===== src/rtl/outport_uart_tx.sv =====
// Captures each new CPU outport value into a small FIFO and shifts it out as UART 8N1, LSB byte first.
// Latency: push 1 cycle after outport changes, start bit 1 cycle after the pop; one idle cycle between words.
// No backpressure on the CPU: a change arriving while full is dropped and sets the sticky overflow flag.
// Defining OUTPORT_TX_PARITY_EN adds an even-parity bit between the data bits and the stop bit.
module outport_uart_tx #(
    parameter int n            = 32,
    parameter int CLKS_PER_BIT = 868,
    parameter int DEPTH        = 4
) (
    input  logic                     clock,
    input  logic                     reset,
    input  logic [n-1:0]             outport,
    output logic                     tx,
    output logic                     busy,
    output logic                     overflow,
    output logic [$clog2(DEPTH):0]   fifo_count
);

    localparam int NB = n / 8;
    localparam int AW = $clog2(DEPTH);
    localparam int CW = AW + 1;
    localparam int TW = $clog2(CLKS_PER_BIT);
    localparam int BW = (NB > 1) ? $clog2(NB) : 1;

    localparam logic [TW-1:0] TMAX      = TW'(CLKS_PER_BIT - 1);
    localparam logic [BW-1:0] LAST_BYTE = BW'(NB - 1);
    localparam logic [CW-1:0] FULL_CNT  = CW'(DEPTH);

    typedef enum logic [2:0] {
        IDLE,
        START,
        DATA,
`ifdef OUTPORT_TX_PARITY_EN
        PARITY,
`endif
        STOP
    } state_t;

    state_t          state;
    logic [n-1:0]    last;
    logic [n-1:0]    mem [DEPTH];
    logic [AW-1:0]   wptr;
    logic [AW-1:0]   rptr;
    logic [n-1:0]    shreg;
    logic [BW-1:0]   byte_idx;
    logic [2:0]      bit_idx;
    logic [TW-1:0]   timer;

    logic            push;
    logic            pop;
    logic            full;
    logic            accept;
    logic            tend;
    logic [7:0]      cur;

    assign push   = (outport != last);
    assign full   = (fifo_count == FULL_CNT);
    assign pop    = (state == IDLE) && (fifo_count != '0);
    // A pop in the same cycle frees the slot, so a push into a full FIFO still lands.
    assign accept = push && (!full || pop);
    assign tend   = (timer == TMAX);
    assign cur    = shreg[7:0];

    always_ff @(posedge clock) begin
        if (!reset && accept) begin
            mem[wptr] <= outport;
        end
    end

    always_ff @(posedge clock) begin
        if (reset) begin
            last       <= '0;
            wptr       <= '0;
            rptr       <= '0;
            fifo_count <= '0;
            overflow   <= 1'b0;
            state      <= IDLE;
            tx         <= 1'b1;
            busy       <= 1'b0;
            shreg      <= '0;
            byte_idx   <= '0;
            bit_idx    <= '0;
            timer      <= '0;
        end else begin
            if (push) begin
                last <= outport;
            end
            if (accept) begin
                wptr <= wptr + AW'(1);
            end
            if (pop) begin
                rptr <= rptr + AW'(1);
            end
            if (push && full && !pop) begin
                overflow <= 1'b1;
            end
            case ({accept, pop})
                2'b10:   fifo_count <= fifo_count + CW'(1);
                2'b01:   fifo_count <= fifo_count - CW'(1);
                default: fifo_count <= fifo_count;
            endcase

            if (state == IDLE) begin
                timer <= '0;
            end else begin
                timer <= tend ? '0 : timer + TW'(1);
            end

            case (state)
                IDLE: begin
                    tx   <= 1'b1;
                    busy <= 1'b0;
                    if (pop) begin
                        shreg    <= mem[rptr];
                        byte_idx <= '0;
                        tx       <= 1'b0;
                        busy     <= 1'b1;
                        state    <= START;
                    end
                end
                START: begin
                    if (tend) begin
                        bit_idx <= '0;
                        tx      <= cur[0];
                        state   <= DATA;
                    end
                end
                DATA: begin
                    if (tend) begin
                        if (bit_idx == 3'd7) begin
`ifdef OUTPORT_TX_PARITY_EN
                            tx    <= ^cur;
                            state <= PARITY;
`else
                            tx    <= 1'b1;
                            state <= STOP;
`endif
                        end else begin
                            bit_idx <= bit_idx + 3'd1;
                            tx      <= cur[bit_idx + 3'd1];
                        end
                    end
                end
`ifdef OUTPORT_TX_PARITY_EN
                PARITY: begin
                    if (tend) begin
                        tx    <= 1'b1;
                        state <= STOP;
                    end
                end
`endif
                STOP: begin
                    if (tend) begin
                        if (byte_idx != LAST_BYTE) begin
                            // Next byte of the same word follows with no idle gap.
                            byte_idx <= byte_idx + BW'(1);
                            shreg    <= shreg >> 8;
                            tx       <= 1'b0;
                            state    <= START;
                        end else begin
                            busy  <= 1'b0;
                            state <= IDLE;
                        end
                    end
                end
                default: begin
                    tx    <= 1'b1;
                    busy  <= 1'b0;
                    state <= IDLE;
                end
            endcase
        end
    end

endmodule


===== config.mk =====
export PLATFORM = asap7
export DESIGN_NAME = outport_uart_tx
export DESIGN_NICKNAME = d
export VERILOG_FILES = /design/src/rtl/outport_uart_tx.sv
export SDC_FILE = /design/constraint.sdc
export NUM_CORES = 1
export LEC_CHECK = 0
export ABC_AREA = 0
export BUFFER_PORTS_ARGS = -buffer_cell BUFx2_ASAP7_75t_R
export CAP_MARGIN = 10
export CORE_UTILIZATION = 45
export CORNER = BC
export DETAILED_ROUTE_END_ITERATION = 7
export GPL_TIMING_DRIVEN = 0
export MAX_ROUTING_LAYER = M5
export PLACE_DENSITY = 0.67
export SYNTH_ARGS = -nofsm -noshare
export SYNTH_HDL_FRONTEND = slang
export SYNTH_SLANG_ARGS = --single-unit

===== constraint.sdc =====
# times in ps, capacitances in fF
create_clock -name clock -period 275 [get_ports clock]
set_input_delay 55 -clock clock [delete_from_list [all_inputs] [get_ports clock]]
set_output_delay 55 -clock clock [all_outputs]
set_load 0.5 [all_outputs]

# [Yosys cells after proc, flatten, opt, wreduce, memory -nomap -nowiden]
# Memory sizes are Yosys's and may differ from the RTL's. A register that Yosys moved wholly into a read port is not among the register bits.
# Cells that the tools add are included.
[word_totals] register_bits=92 ramBits=128 in_bits=34 out_inout_bits=6 wordCells=98 n_memories=1
[memory_table] name="mem" depth=4 width=32 read_ports=1 rd_ports_with_merged_regs=1 write_ports=1 line_no="41" text="logic [n-1:0] mem [DEPTH];"
[op_classes] addsub=7 order_cmp=1 n_eq_ne=18 mux=37 n_bitwise=1 n_reduce_logical=21
[ops] operator="32-bit 2-to-1 mux" n=3
[ops] operator="32-bit one-hot mux with 2 select lines" n=1
[ops] operator="32-bit != test" n=1
[ops] operator="3-bit 2-to-1 mux" n=8
[ops] operator="2-bit != test, second input constant" n=9
[ops] operator="1-bit 2-to-1 mux" n=13
[ops] operator="3-bit one-hot mux with 2 select lines" n=2
[ops] operator="3-bit one-hot mux with 4 select lines" n=1
[ops] operator="4-bit AND reduction" n=3
[ops] operator="10-bit by 1-bit adder with 10-bit output, second input constant" n=1
[ops] operator="10-bit == test, second input constant" n=1
[ops] operator="2-bit 2-to-1 mux" n=5
[ops] operator="2-bit by 1-bit adder with 2-bit output, second input constant" n=3
[ops] operator="3-bit by 1-bit adder with 3-bit output, second input constant" n=2
[ops] operator="3-bit by 2-bit == test with 1-bit output, second input constant" n=2
[ops] operator="3-bit == test, second input constant" n=2
[ops] operator="2-bit nonzero test" n=3
[ops] operator="1-bit logical AND" n=5
[ops] operator="5-bit AND reduction" n=1
[ops] operator="3-bit by 4-bit less-than comparator with 1-bit output, second input constant" n=1
[ops] operator="1-bit one-hot mux with 4 select lines" n=1
[ops] operator="2-bit one-hot mux with 2 select lines" n=1
[ops] operator="1-bit binary-select mux with 3-bit select" n=1
[ops] operator="3-bit by 1-bit == test with 1-bit output, second input constant" n=1
[ops] operator="other kinds (12)" n=14

# [Longest topological paths before layout]
# Gate-level depths: netlist of the first run.
[logic_depth] word_depth=7 mapped_depth=8 depth_no_buf=6

# [Least setup slack after synthesis of the first run]
# Ideal clock, no wire load.
[synth_path] path_type="input-to-reg" from="input port outport[14]" to="memory mem[1][22]" t_arrival_ps=227.4 required_time_ps=260.0 slack_ps=32.5 stages=8 path_buffers=2 path_cell_list="XNOR2x2 -> OR4x1 -> OR4x2 -> OA211x2 -> BUFx6f -> NAND2x2 -> BUFx6f -> OA21x2"
[synth_via] elab_chain_len=5
[synth_lines] item="start, declared" line_no="12" text="input logic [n-1:0] outport,"
[synth_lines] item="32-bit != test" line_no="56" text="assign push = (outport != last);"
[synth_lines] item="1-bit logical AND" line_no="60" text="assign accept = push && (!full || pop);"
[synth_lines] item="1-bit logical AND" line_no="65" text="if (!reset && accept) begin"
[synth_lines] item="1-bit 2-to-1 mux" line_no="65"
[synth_lines] item="1-bit 2-to-1 mux (implied by the code)" line_no="66" text="mem[wptr] <= outport;"
[synth_lines] item="end, declared" line_no="41"
# No other way between the ends.

# [Worst setup path after layout of the first run]
[layout_path] from="register last[14]" to="memory mem[1][25]"
[layout_via] elab_chain_len=5
[layout_lines] item="start, declared" line_no="40" text="logic [n-1:0] last;"
[layout_lines] item="start signal, assigned" line_no="86" text="last <= outport;"
[layout_lines] item="32-bit != test" line_no="56"
[layout_lines] item="1-bit logical AND" line_no="60"
[layout_lines] item="1-bit logical AND" line_no="65"
[layout_lines] item="1-bit 2-to-1 mux" line_no="65"
[layout_lines] item="1-bit 2-to-1 mux (implied by the code)" line_no="66"
# No other way between the ends.

==> impl_metrics.yaml, run 1 <==
critical_path:
  crit_top_cell: "BUFx6f"
  cp_top_family: "simple AND/OR/NAND/NOR gates"
  critPathArrivalTime_ps: 327
  r2r-start: "last[14]$_SDFFE_PP0P_"
  crit_fanout: 10
  end_kind: "flip-flop"
  reg2reg_to: "mem[1][25]$_DFFE_PP_"
  worst_path_largest_cell_delay_ps: 42
  critPathKind: "reg -> reg"
  path_cells: "XNOR2x2 > OR4x1 > OR4x2 > OA211x2 > BUFx6f > NAND2x2 > BUFx6f > OA21x2"
  worstPathRequired_ps: 338
  start_kind: "flip-flop"
  rrSetupSlack_ps: 11
  crit_buf_inv: 2
  reg2regPathDepth: 8
  slowest_stage: "OR4x2"
pwr:
  leakage_nw: 110
  p_sw_w: 0.00133
  p_int_w: 0.00321
  worst_ir_drop_vdd_v: 0.00706
  p_per_area_nw_per_um2: 26800
  swShare_pct: 29.3
  p_clk_share_pct: 22.6
  p_comb_share_pct: 35.2
  p_seq_share_pct: 42.2
synth:
  avgSynthCellArea_um2: 0.128
  yosysWarningCount: 1
  ys_seq_area_share_pct: 41.2
  ys_ff_latch: 221
  synth.distinct_cells: 31
  synthTopCellsByArea: "DFFHQNx1 41%, OA21x2 11%, OR3x1 7.6%, NAND2x1 5.8%, OA211x2 5.3%"
  synth_nets: 1260
  synth_top_area_share_pct: 41.2
  syn-cell-area_um2: 156
  synthCells: 1226
  yosysTopAreaCell: "DFFHQNx1"
worst_hold_path:
  min_from: "outport[14]"
  holdPathStages: 2
  min_to: "last[14]$_SDFFE_PP0P_"
  hp-class: "in -> reg"
layout:
  ff_latch_area_um2: 64.4
  layout-drive-gt1-share_pct: 41.2
  multi_input_area_um2: 78.5
  n_antenna_cell: 0
  fillerInstances: 1792
  final_core_util_pct: 49.8
  layout-area-overhead-vs-synth_pct: 8.59
  layout.nets: 1328
grt:
  grt_pass1_vias: 9684
  grt_max_degree: 13
  overflow: 0
  grt_pass1_wl_um: 5150
  grtUsageTotal_pct: 12.3
clock_tree:
  clk_latency_ps: 73
  cts.htree.levels: 1
  cts_resized: 0
  clk_path_buf_depth: 3
  cts_tree: "done"
  cts_buffers: 27
  clkTransAtPathRegs_ps: 12
  cts_sinks: 221
  cts_hold_buf: 0
  post-cts-setup-buffer-count: 0
  root_buffer: "BUFx4"
route:
  drt-total-wl_um: 3400
  vias: 10592
  routedWlPerCell_um: 2.35
  viasPerCell: 7.32
  drc: 0
  ant_nets: 0
  firstDrtPassIters: 4
  drtIter0Drc: 178
die:
  core_area_um2: 341
  initial_utilization_pct: 45.9
  row_count: 68
  chipWidth_um: 20.6
  chipHeight_um: 20.6
  ios: 40
  die_area_um2: 426
sta:
  maxSlewHeadroom_pct: 84.4
  post-route-period-util_pct: 95.9
  final-hold-violation-count: 0
  worstMarginPinSlew_ps: 49.8
  report.final.slew_viol_count: 0
  setup_violations: 0
  rsz0062_at_grt: "no"
  period_needed_ps: 264
  max_freq_ghz: 3.79
  fin_ws_ps: 11.3
  skew_ps: 5.74
job:
  max_cap_violations: 0
placed_design:
  dp_hpwl_um: 2490
  gp_congestion: 0.633
  place_ws_ps: -21.2
  port-buffer-count: 39
run_status:
  status: "completed"
[logic make-up (layout without fill, tap and decap cells)]
| kind of cell | count (synthesis) | in the layout | share of synthesized area, % |
|---|---|---|---|
| and+or+nand+nor | 404 | 404 | 23.1 |
| AOI/OAI and AO/OA | 300 | 300 | 20.1 |
| buffers and inverters | 233 | 318 | 8.63 |
| DFF | 221 | 221 | 41.2 |
| xor gates and xnor gates | 68 | 68 | 6.97 |
[worst max-delay path by stage]
stage	startpoint	to	cells after the start
2_1_floorplan	outport[14]	mem[1][22]$_DFFE_PP_	8
5_1_grt	last[28]$_SDFFE_PP0P_	mem[1][14]$_DFFE_PP_	8
3_5_place_dp	outport[7]	mem[1][14]$_DFFE_PP_	9
6_report	last[14]$_SDFFE_PP0P_	mem[1][25]$_DFFE_PP_	8
4_1_cts	last[14]$_SDFFE_PP0P_	mem[1][19]$_DFFE_PP_	8
3_3_place_gp	outport[7]	mem[1][13]$_DFFE_PP_	9
[routing by layer]
layer / routed length [um] / share of wire [%] / up-vias / global-route usage, %
M3: 1620 / 48 / 480 / 19.1
M7: 0 / 0 / - / -
M1: - / - / 4215 / -
M5: 84 / 2.5 / 0 / 1.82
M4: 280 / 8.2 / 80 / 2.08
M6: 0 / 0 / 0 / -
M2: 1410 / 42 / 5817 / 22.8
[cells in the mapped netlist]
cell and n:
AND2x2 44, AND3x1 41, AND4x1 10, AND5x1 1, AO21x1 41, AO221x1 1
AO222x2 1, AO32x1 2, AOI211x1 3, AOI21x1 1, BUFx2 57, BUFx3 17
BUFx4f 4, BUFx6f 6, DFFHQNx1 221, INVx1 149, NAND2x1 104, NAND2x2 1
NOR2x1 42, NOR2x2 3, NOR3x1 1, OA211x2 71, OA21x2 176, OA33x2 1
OAI21x1 3, OR2x2 5, OR3x1 136, OR4x1 15, OR4x2 1, XNOR2x2 34
XOR2x2 34
[through the flow]
stage	setup TNS (ps)	hold WS (ps)	cell area (um^2)	total power, W	cells
2_1_floorplan	0	44.6	156	0.00333	1226
3_3_place_gp	-1924	45.7	163	0.00354	1401
3_5_place_dp	-1963	45.8	163	0.00355	1401
4_1_cts	0	2.35	170	0.00455	1447
5_1_grt	0	0.233	170	0.00468	1447
6_report	0	4.68	170	0.00455	1447
[power groups by stage]
stage                     Combinational (W)  Clock (W)  Sequential, W
after floorplan                     0.00139          0        0.00194
after CTS                           0.00160    0.00103        0.00192
after global placement              0.00158          0        0.00196
final                               0.00160    0.00103        0.00192
after global routing                0.00167    0.00107        0.00194
after detailed placement            0.00159          0        0.00196
[state kept, by name, indices dropped and copies added, names as in the netlist, named ones only]
signal,cells
timer,10
overflow,1
busy,1
shreg,32
state,2
wptr,2
tx,1
byte_idx,2
fifo_count,3
rptr,2
last,32
bit_idx,3
mem,128
[cells in the final DEF, fill, tap and decap left out, types with 5 or more instances in the layout]
cell      count
BUFx8        24
OR2x2         5
OR3x1       136
NOR2x1       42
INVx1       149
BUFx6f        6
AND2x2       44
NAND2x1     104
AND3x1       41
BUFx4f       10
BUFx3        17
AND4x1       10
DFFHQNx1    221
OR4x1        15
OA211x2      71
XNOR2x2      34
BUFx2       106
XOR2x2       34
OA21x2      176
AO21x1       41
[layout make-up]
class                      count  area share [%]
tap                          136            2.33
multi-input combinational    772            46.2
inverter                     149            3.84
sequential                   221            37.9
buffer                        84            4.11
timing repair buffer          39            1.67
clock buffer                  46            3.90
No activity file was read; power rests on OpenSTA's default activity.
==> run 2, diff against run 1 <==
--- a/config.mk
+++ b/config.mk
@@ -13,7 +13,7 @@
 export DETAILED_ROUTE_END_ITERATION = 7
 export GPL_TIMING_DRIVEN = 0
 export MAX_ROUTING_LAYER = M5
-export PLACE_DENSITY = 0.67
+export PLACE_DENSITY = 0.69
 export SYNTH_ARGS = -nofsm -noshare
 export SYNTH_HDL_FRONTEND = slang
 export SYNTH_SLANG_ARGS = --single-unit
==> constraint.sdc (replaced) <==
# times in ps, capacitances in fF
create_clock -name clock -period 236 [get_ports clock]
set_input_delay 47.2 -clock clock [delete_from_list [all_inputs] [get_ports clock]]
set_output_delay 47.2 -clock clock [all_outputs]
set_load 0.5 [all_outputs]
==> run 2 against run 1 <==
The flow now finishes with violations (negative setup slack). Sequential share of layout area fell by 1.3 points. First-iteration DRC count rose by 26%. Largest power group unchanged. Largest cell class unchanged. Die area did not move.
==> impl_metrics.yaml, run 2 (synthesized netlist as in run 1, its figures left out) <==
route:
  ant_nets: 0
  m4WireLength_um: 311
  dr_wl_m3_um: 1680
  viasPerCell: 7.35
  vias: 11043
  firstDrtPassIters: 4
  drt-total-wl_um: 3460
  routedWlPerCell_um: 2.30
  drc: 0
  drtIter0Drc: 224
  wl_m2_um: 1390
critical_path:
  reg2reg_to: "mem[2][29]$_DFFE_PP_"
  r2r-start: "last[14]$_SDFFE_PP0P_"
  start_kind: "flip-flop"
  crit_buf_inv: 2
  end_kind: "flip-flop"
  reg2regPathDepth: 8
  path_cells: "XNOR2x2 > OR4x1 > OR4x2 > OAI21x1 > BUFx6f > NOR2x2 > BUFx6f > OA21x2"
  slowest_stage: "DFFHQNx1"
  crit_top_cell: "BUFx6f"
  critPathKind: "reg -> reg"
  worst_path_largest_cell_delay_ps: 41
  crit_fanout: 10
  cp_top_family: "simple AND/OR/NAND/NOR gates"
  critPathCapture: "mem[2][29]$_DFFE_PP_"
  rrSetupSlack_ps: -14
  crit_path_start: "last[14]$_SDFFE_PP0P_"
  cp.depth: 8
  worstPathRequired_ps: 302
  critPathArrivalTime_ps: 317
die:
  row_count: 68
  ios: 40
  chipHeight_um: 20.6
  initial_utilization_pct: 45.9
  die_area_um2: 426
  chipWidth_um: 20.6
  core_area_um2: 341
sta:
  finalSetupTns_ps: -1299
  final-hold-violation-count: 0
  report.final.slew_viol_count: 0
  post-route-period-util_pct: 106
  worstMarginPinSlew_ps: 48.6
  fin_ws_ps: -14.2
  period_needed_ps: 250
  holdWs_ps: 3.57
  maxSlewHeadroom_pct: 84.8
  setup_violations: 125
  rsz0062_at_grt: "yes"
  skew_ps: 5.50
  max_freq_ghz: 4.00
layout:
  final_common_cell: "DFFHQNx1"
  reg_top3: "mem x128, last x32, shreg x32"
  regMostFlops: "mem"
  final_core_util_pct: 51.6
  final_area_um2: 176
  layout_common_cells: "221 x DFFHQNx1, 176 x OA21x2, 149 x INVx1"
  n_antenna_cell: 0
  layout-area-overhead-vs-synth_pct: 12.5
  largest_reg_flops: 128
  finalNonFillerCells: 1503
  layout.nets: 1382
  layout-drive-gt1-share_pct: 43.8
placed_design:
  dp.cells: 1401
  port-buffer-count: 39
  dp_hpwl_um: 2470
  placed_cell_area_um2: 163
  gp_congestion: 0.620
clock_tree:
  cts.htree.levels: 1
  cts_buffers: 27
  cts_tree: "done"
  clk_latency_ps: 73
  clk_path_buf_depth: 3
  cts_sinks: 221
  clkTransAtPathRegs_ps: 13
  root_buffer: "BUFx4"
grt:
  grtUsageTotal_pct: 12.5
  grt_pass1_vias: 9947
  overflow: 0
  grt_max_degree: 13
  grt_pass1_wl_um: 5260
pwr:
  worst_ir_drop_vdd_v: 0.00657
  leakage_nw: 117
  p_per_area_nw_per_um2: 30500
worst_hold_path:
  hp-class: "in -> reg"
  holdPathStages: 2
job:
  max_cap_violations: 0
run_status:
  violations: "negative setup slack"
  status: "finished with violations"
==> run 2: how the worst min path moves through the flow <==
stage | from | end | slack, ps
finish | outport[6] | mem[1][6]$_DFFE_PP_ | 4
CTS | outport[7] | mem[1][7]$_DFFE_PP_ | 0.7
floorplan | overflow$_SDFFE_PP0P_ | overflow$_SDFFE_PP0P_ | 45
global route | outport[6] | mem[1][6]$_DFFE_PP_ | -1
detailed placement | mem[3][30]$_DFFE_PP_ | mem[3][30]$_DFFE_PP_ | 46
global placement | mem[2][16]$_DFFE_PP_ | mem[2][16]$_DFFE_PP_ | 46
==> run 2: layout make-up <==
class,instances,area (um^2)
fill,1739,165
inverter,149,6.52
sequential,221,64.4
tap,136,3.97
clock inverter,2,0.175
clock buffer,46,6.79
timing repair buffer,92,7.38
buffer,84,7.93
multi-input combinational,773,78.8
==> run 2: worst register-to-register path, stage by stage (launching register included) <==
cell and delay [ps]:
DFFHQNx1 41, XNOR2x2 27, OR4x1 30, OR4x2 38, OAI21x1 24, BUFx6f 21
NOR2x2 20, BUFx6f 24, OA21x2 20
==> run 2: timing repair <==
item,4_1_cts,5_1_grt
pin swaps,31,20
hold endpoints to repair,53,5
gates cloned,9,2
setup buffers,12,0
hold buffers,27,4
gates resized for setup,43,13
endpoints found under the setup margin,151,155
==> run 2: through the flow <==
stage | worst slack [ps] | total power, W
2_1_floorplan | 1.34 | 0.00388
3_3_place_gp | -51.7 | 0.00412
3_5_place_dp | -52.3 | 0.00413
4_1_cts | -9.59 | 0.00537
5_1_grt | -16.3 | 0.00552
6_report | -14.2 | 0.00538
==> run 2: per-layer routing <==
metal | GRT usage [%] | vias up | share of wire, %
M7 | - | - | 0
M6 | - | 0 | 0
M5 | 2.09 | 0 | 2.3
M4 | 2.07 | 83 | 9.0
M3 | 19.5 | 565 | 49
M2 | 22.9 | 6070 | 40
M1 | - | 4325 | -
==> run 2: where the power goes <==
group          leakage [nW]  internal [W]  total (W)  switching [W]
Sequential             33.8       0.00203    0.00224       0.000212
Clock                  5.84      0.000717    0.00124       0.000526
Combinational          77.2       0.00105    0.00189       0.000842
==> run 3, diff against run 2 <==
--- a/config.mk
+++ b/config.mk
@@ -5,15 +5,13 @@
 export SDC_FILE = /design/constraint.sdc
 export NUM_CORES = 1
 export LEC_CHECK = 0
-export ABC_AREA = 0
 export BUFFER_PORTS_ARGS = -buffer_cell BUFx2_ASAP7_75t_R
 export CAP_MARGIN = 10
 export CORE_UTILIZATION = 45
 export CORNER = BC
 export DETAILED_ROUTE_END_ITERATION = 7
 export GPL_TIMING_DRIVEN = 0
-export MAX_ROUTING_LAYER = M5
-export PLACE_DENSITY = 0.69
+export PLACE_DENSITY = 0.67
 export SYNTH_ARGS = -nofsm -noshare
 export SYNTH_HDL_FRONTEND = slang
 export SYNTH_SLANG_ARGS = --single-unit
==> constraint.sdc (replaced) <==
# times in ps, capacitances in fF
create_clock -name clock -period 295 [get_ports clock]
set_input_delay 59 -clock clock [delete_from_list [all_inputs] [get_ports clock]]
set_output_delay 59 -clock clock [all_outputs]
set_load 0.5 [all_outputs]
==> run 3 against run 2 <==
The flow now finishes without violations. Fmax shrank 4.2%. First-iteration DRC count fell by 7.6%. Non-clock buffer count decreased by 53.
==> impl_metrics.yaml, run 3 (synthesized netlist as in run 1, its figures left out) <==
critical_path:
  slowest_stage: "OR4x2"
  reg2reg_to: "mem[1][19]$_DFFE_PP_"
  start_kind: "flip-flop"
  critPathArrivalTime_ps: 324
  cp_top_family: "simple AND/OR/NAND/NOR gates"
  worst_path_largest_cell_delay_ps: 42
  path_cells: "XNOR2x2 > OR4x1 > OR4x2 > OA211x2 > BUFx6f > NAND2x2 > BUFx6f > OA21x2"
  reg2regPathDepth: 8
  crit_buf_inv: 2
  worstPathRequired_ps: 357
  crit_fanout: 10
  r2r-start: "last[14]$_SDFFE_PP0P_"
  end_kind: "flip-flop"
  critPathKind: "reg -> reg"
  crit_top_cell: "BUFx6f"
  rrSetupSlack_ps: 34
worst_hold_path:
  min_to: "last[20]$_SDFFE_PP0P_"
  min_from: "outport[20]"
  hp-class: "in -> reg"
  holdPathStages: 2
sta:
  holdWs_ps: 8.85
  max_freq_ghz: 3.83
  period_needed_ps: 261
  maxSlewHeadroom_pct: 84.7
  worstMarginPinSlew_ps: 48.9
  fin_ws_ps: 33.7
  rsz0062_at_grt: "no"
  final-hold-violation-count: 0
  report.final.slew_viol_count: 0
  post-route-period-util_pct: 88.6
  setup_violations: 0
  skew_ps: 5.51
clock_tree:
  root_buffer: "BUFx4"
  cts_hold_buf: 0
  cts_buffers: 27
  post-cts-setup-buffer-count: 0
  clkTransAtPathRegs_ps: 13
  cts_tree: "done"
  clk_latency_ps: 74
  cts_resized: 0
  cts_sinks: 221
  clk_path_buf_depth: 3
  cts.htree.levels: 1
die:
  row_count: 68
  core_area_um2: 341
  die_area_um2: 426
  chipWidth_um: 20.6
  ios: 40
  chipHeight_um: 20.6
  initial_utilization_pct: 45.9
grt:
  grtUsageTotal_pct: 9.46
  overflow: 0
  grt_pass1_wl_um: 5150
  grt_max_degree: 13
  grt_pass1_vias: 9690
layout:
  regMostFlops: "mem"
  layout-drive-gt1-share_pct: 41.2
  reg_top3: "mem x128, last x32, shreg x32"
  largest_reg_flops: 128
  final_core_util_pct: 49.8
  n_antenna_cell: 0
  final_common_cell: "DFFHQNx1"
  layout_common_cells: "221 x DFFHQNx1, 176 x OA21x2, 149 x INVx1"
  final_area_um2: 170
  layout.nets: 1328
  layout-area-overhead-vs-synth_pct: 8.59
pwr:
  total_power_w: 0.00424
  p_per_area_nw_per_um2: 25000
  worst_ir_drop_vdd_v: 0.00659
  leakage_nw: 110
placed_design:
  placed_cell_area_um2: 163
  dp_hpwl_um: 2490
  gp_congestion: 0.595
  place_ws_ps: -5.09
  port-buffer-count: 39
job:
  max_cap_violations: 0
route:
  viasPerCell: 7.36
  routedWlPerCell_um: 2.35
  drc: 0
  drtIter0Drc: 207
  drt-total-wl_um: 3390
  firstDrtPassIters: 4
  vias: 10655
  ant_nets: 0
run_status:
  status: "completed"
==> run 3: cell count changes in the layout (fill, tap and decap cells not counted), sizes merged <==
cell and delta:
BUF -53, NAND2 -1, INV -2
==> run 3: layout make-up <==
class                      count  area (um^2)
buffer                        84         6.98
clock buffer                  46         6.63
fill                        1792          171
inverter                     149         6.52
multi-input combinational    772         78.5
sequential                   221         64.4
tap                          136         3.97
timing repair buffer          39         2.84
==> run 3: report_power, final <==
group | leakage (nW) | internal, W | total [W] | switching, W
registers | 33.8 | 0.00162 | 0.00179 | 0.000170
clock network | 5.52 | 0.000551 | 0.000961 | 0.000410
logic | 71.1 | 0.000825 | 0.00149 | 0.000666
==> run 3: worst max path at each step <==
stage                                      from                    to  slack (ps)  cells past startpoint
after floorplan                     outport[14]  mem[1][22]$_DFFE_PP_          49                      8
after global placement               outport[7]  mem[1][13]$_DFFE_PP_          -5                      9
after detailed placement             outport[7]  mem[1][14]$_DFFE_PP_          -5                      9
after CTS                 last[14]$_SDFFE_PP0P_  mem[1][19]$_DFFE_PP_          38                      8
after global routing      last[28]$_SDFFE_PP0P_  mem[1][14]$_DFFE_PP_          32                      8
final                     last[14]$_SDFFE_PP0P_  mem[1][19]$_DFFE_PP_          34                      8
==> run 3: metal layers <==
| metal | up-vias | wire length (um) | global-route usage, % | share of wire (%) |
|---|---|---|---|---|
| M2 | 5818 | 1370 | 22.8 | 40 |
| M4 | 80 | 337 | 2.28 | 9.9 |
| M1 | 4215 | - | - | - |
| M6 | 0 | 0 | 0 | 0 |
| M3 | 542 | 1600 | 19.0 | 47 |
| M5 | 0 | 88 | 1.89 | 2.6 |
| M7 | - | 0 | 0 | 0 |
==> run 3: stage by stage <==
stage | cells | setup TNS [ps]
global placement | 1401 | -120
finish | 1447 | 0
CTS | 1447 | 0
floorplan | 1226 | 0
global route | 1447 | 0
detailed placement | 1401 | -113
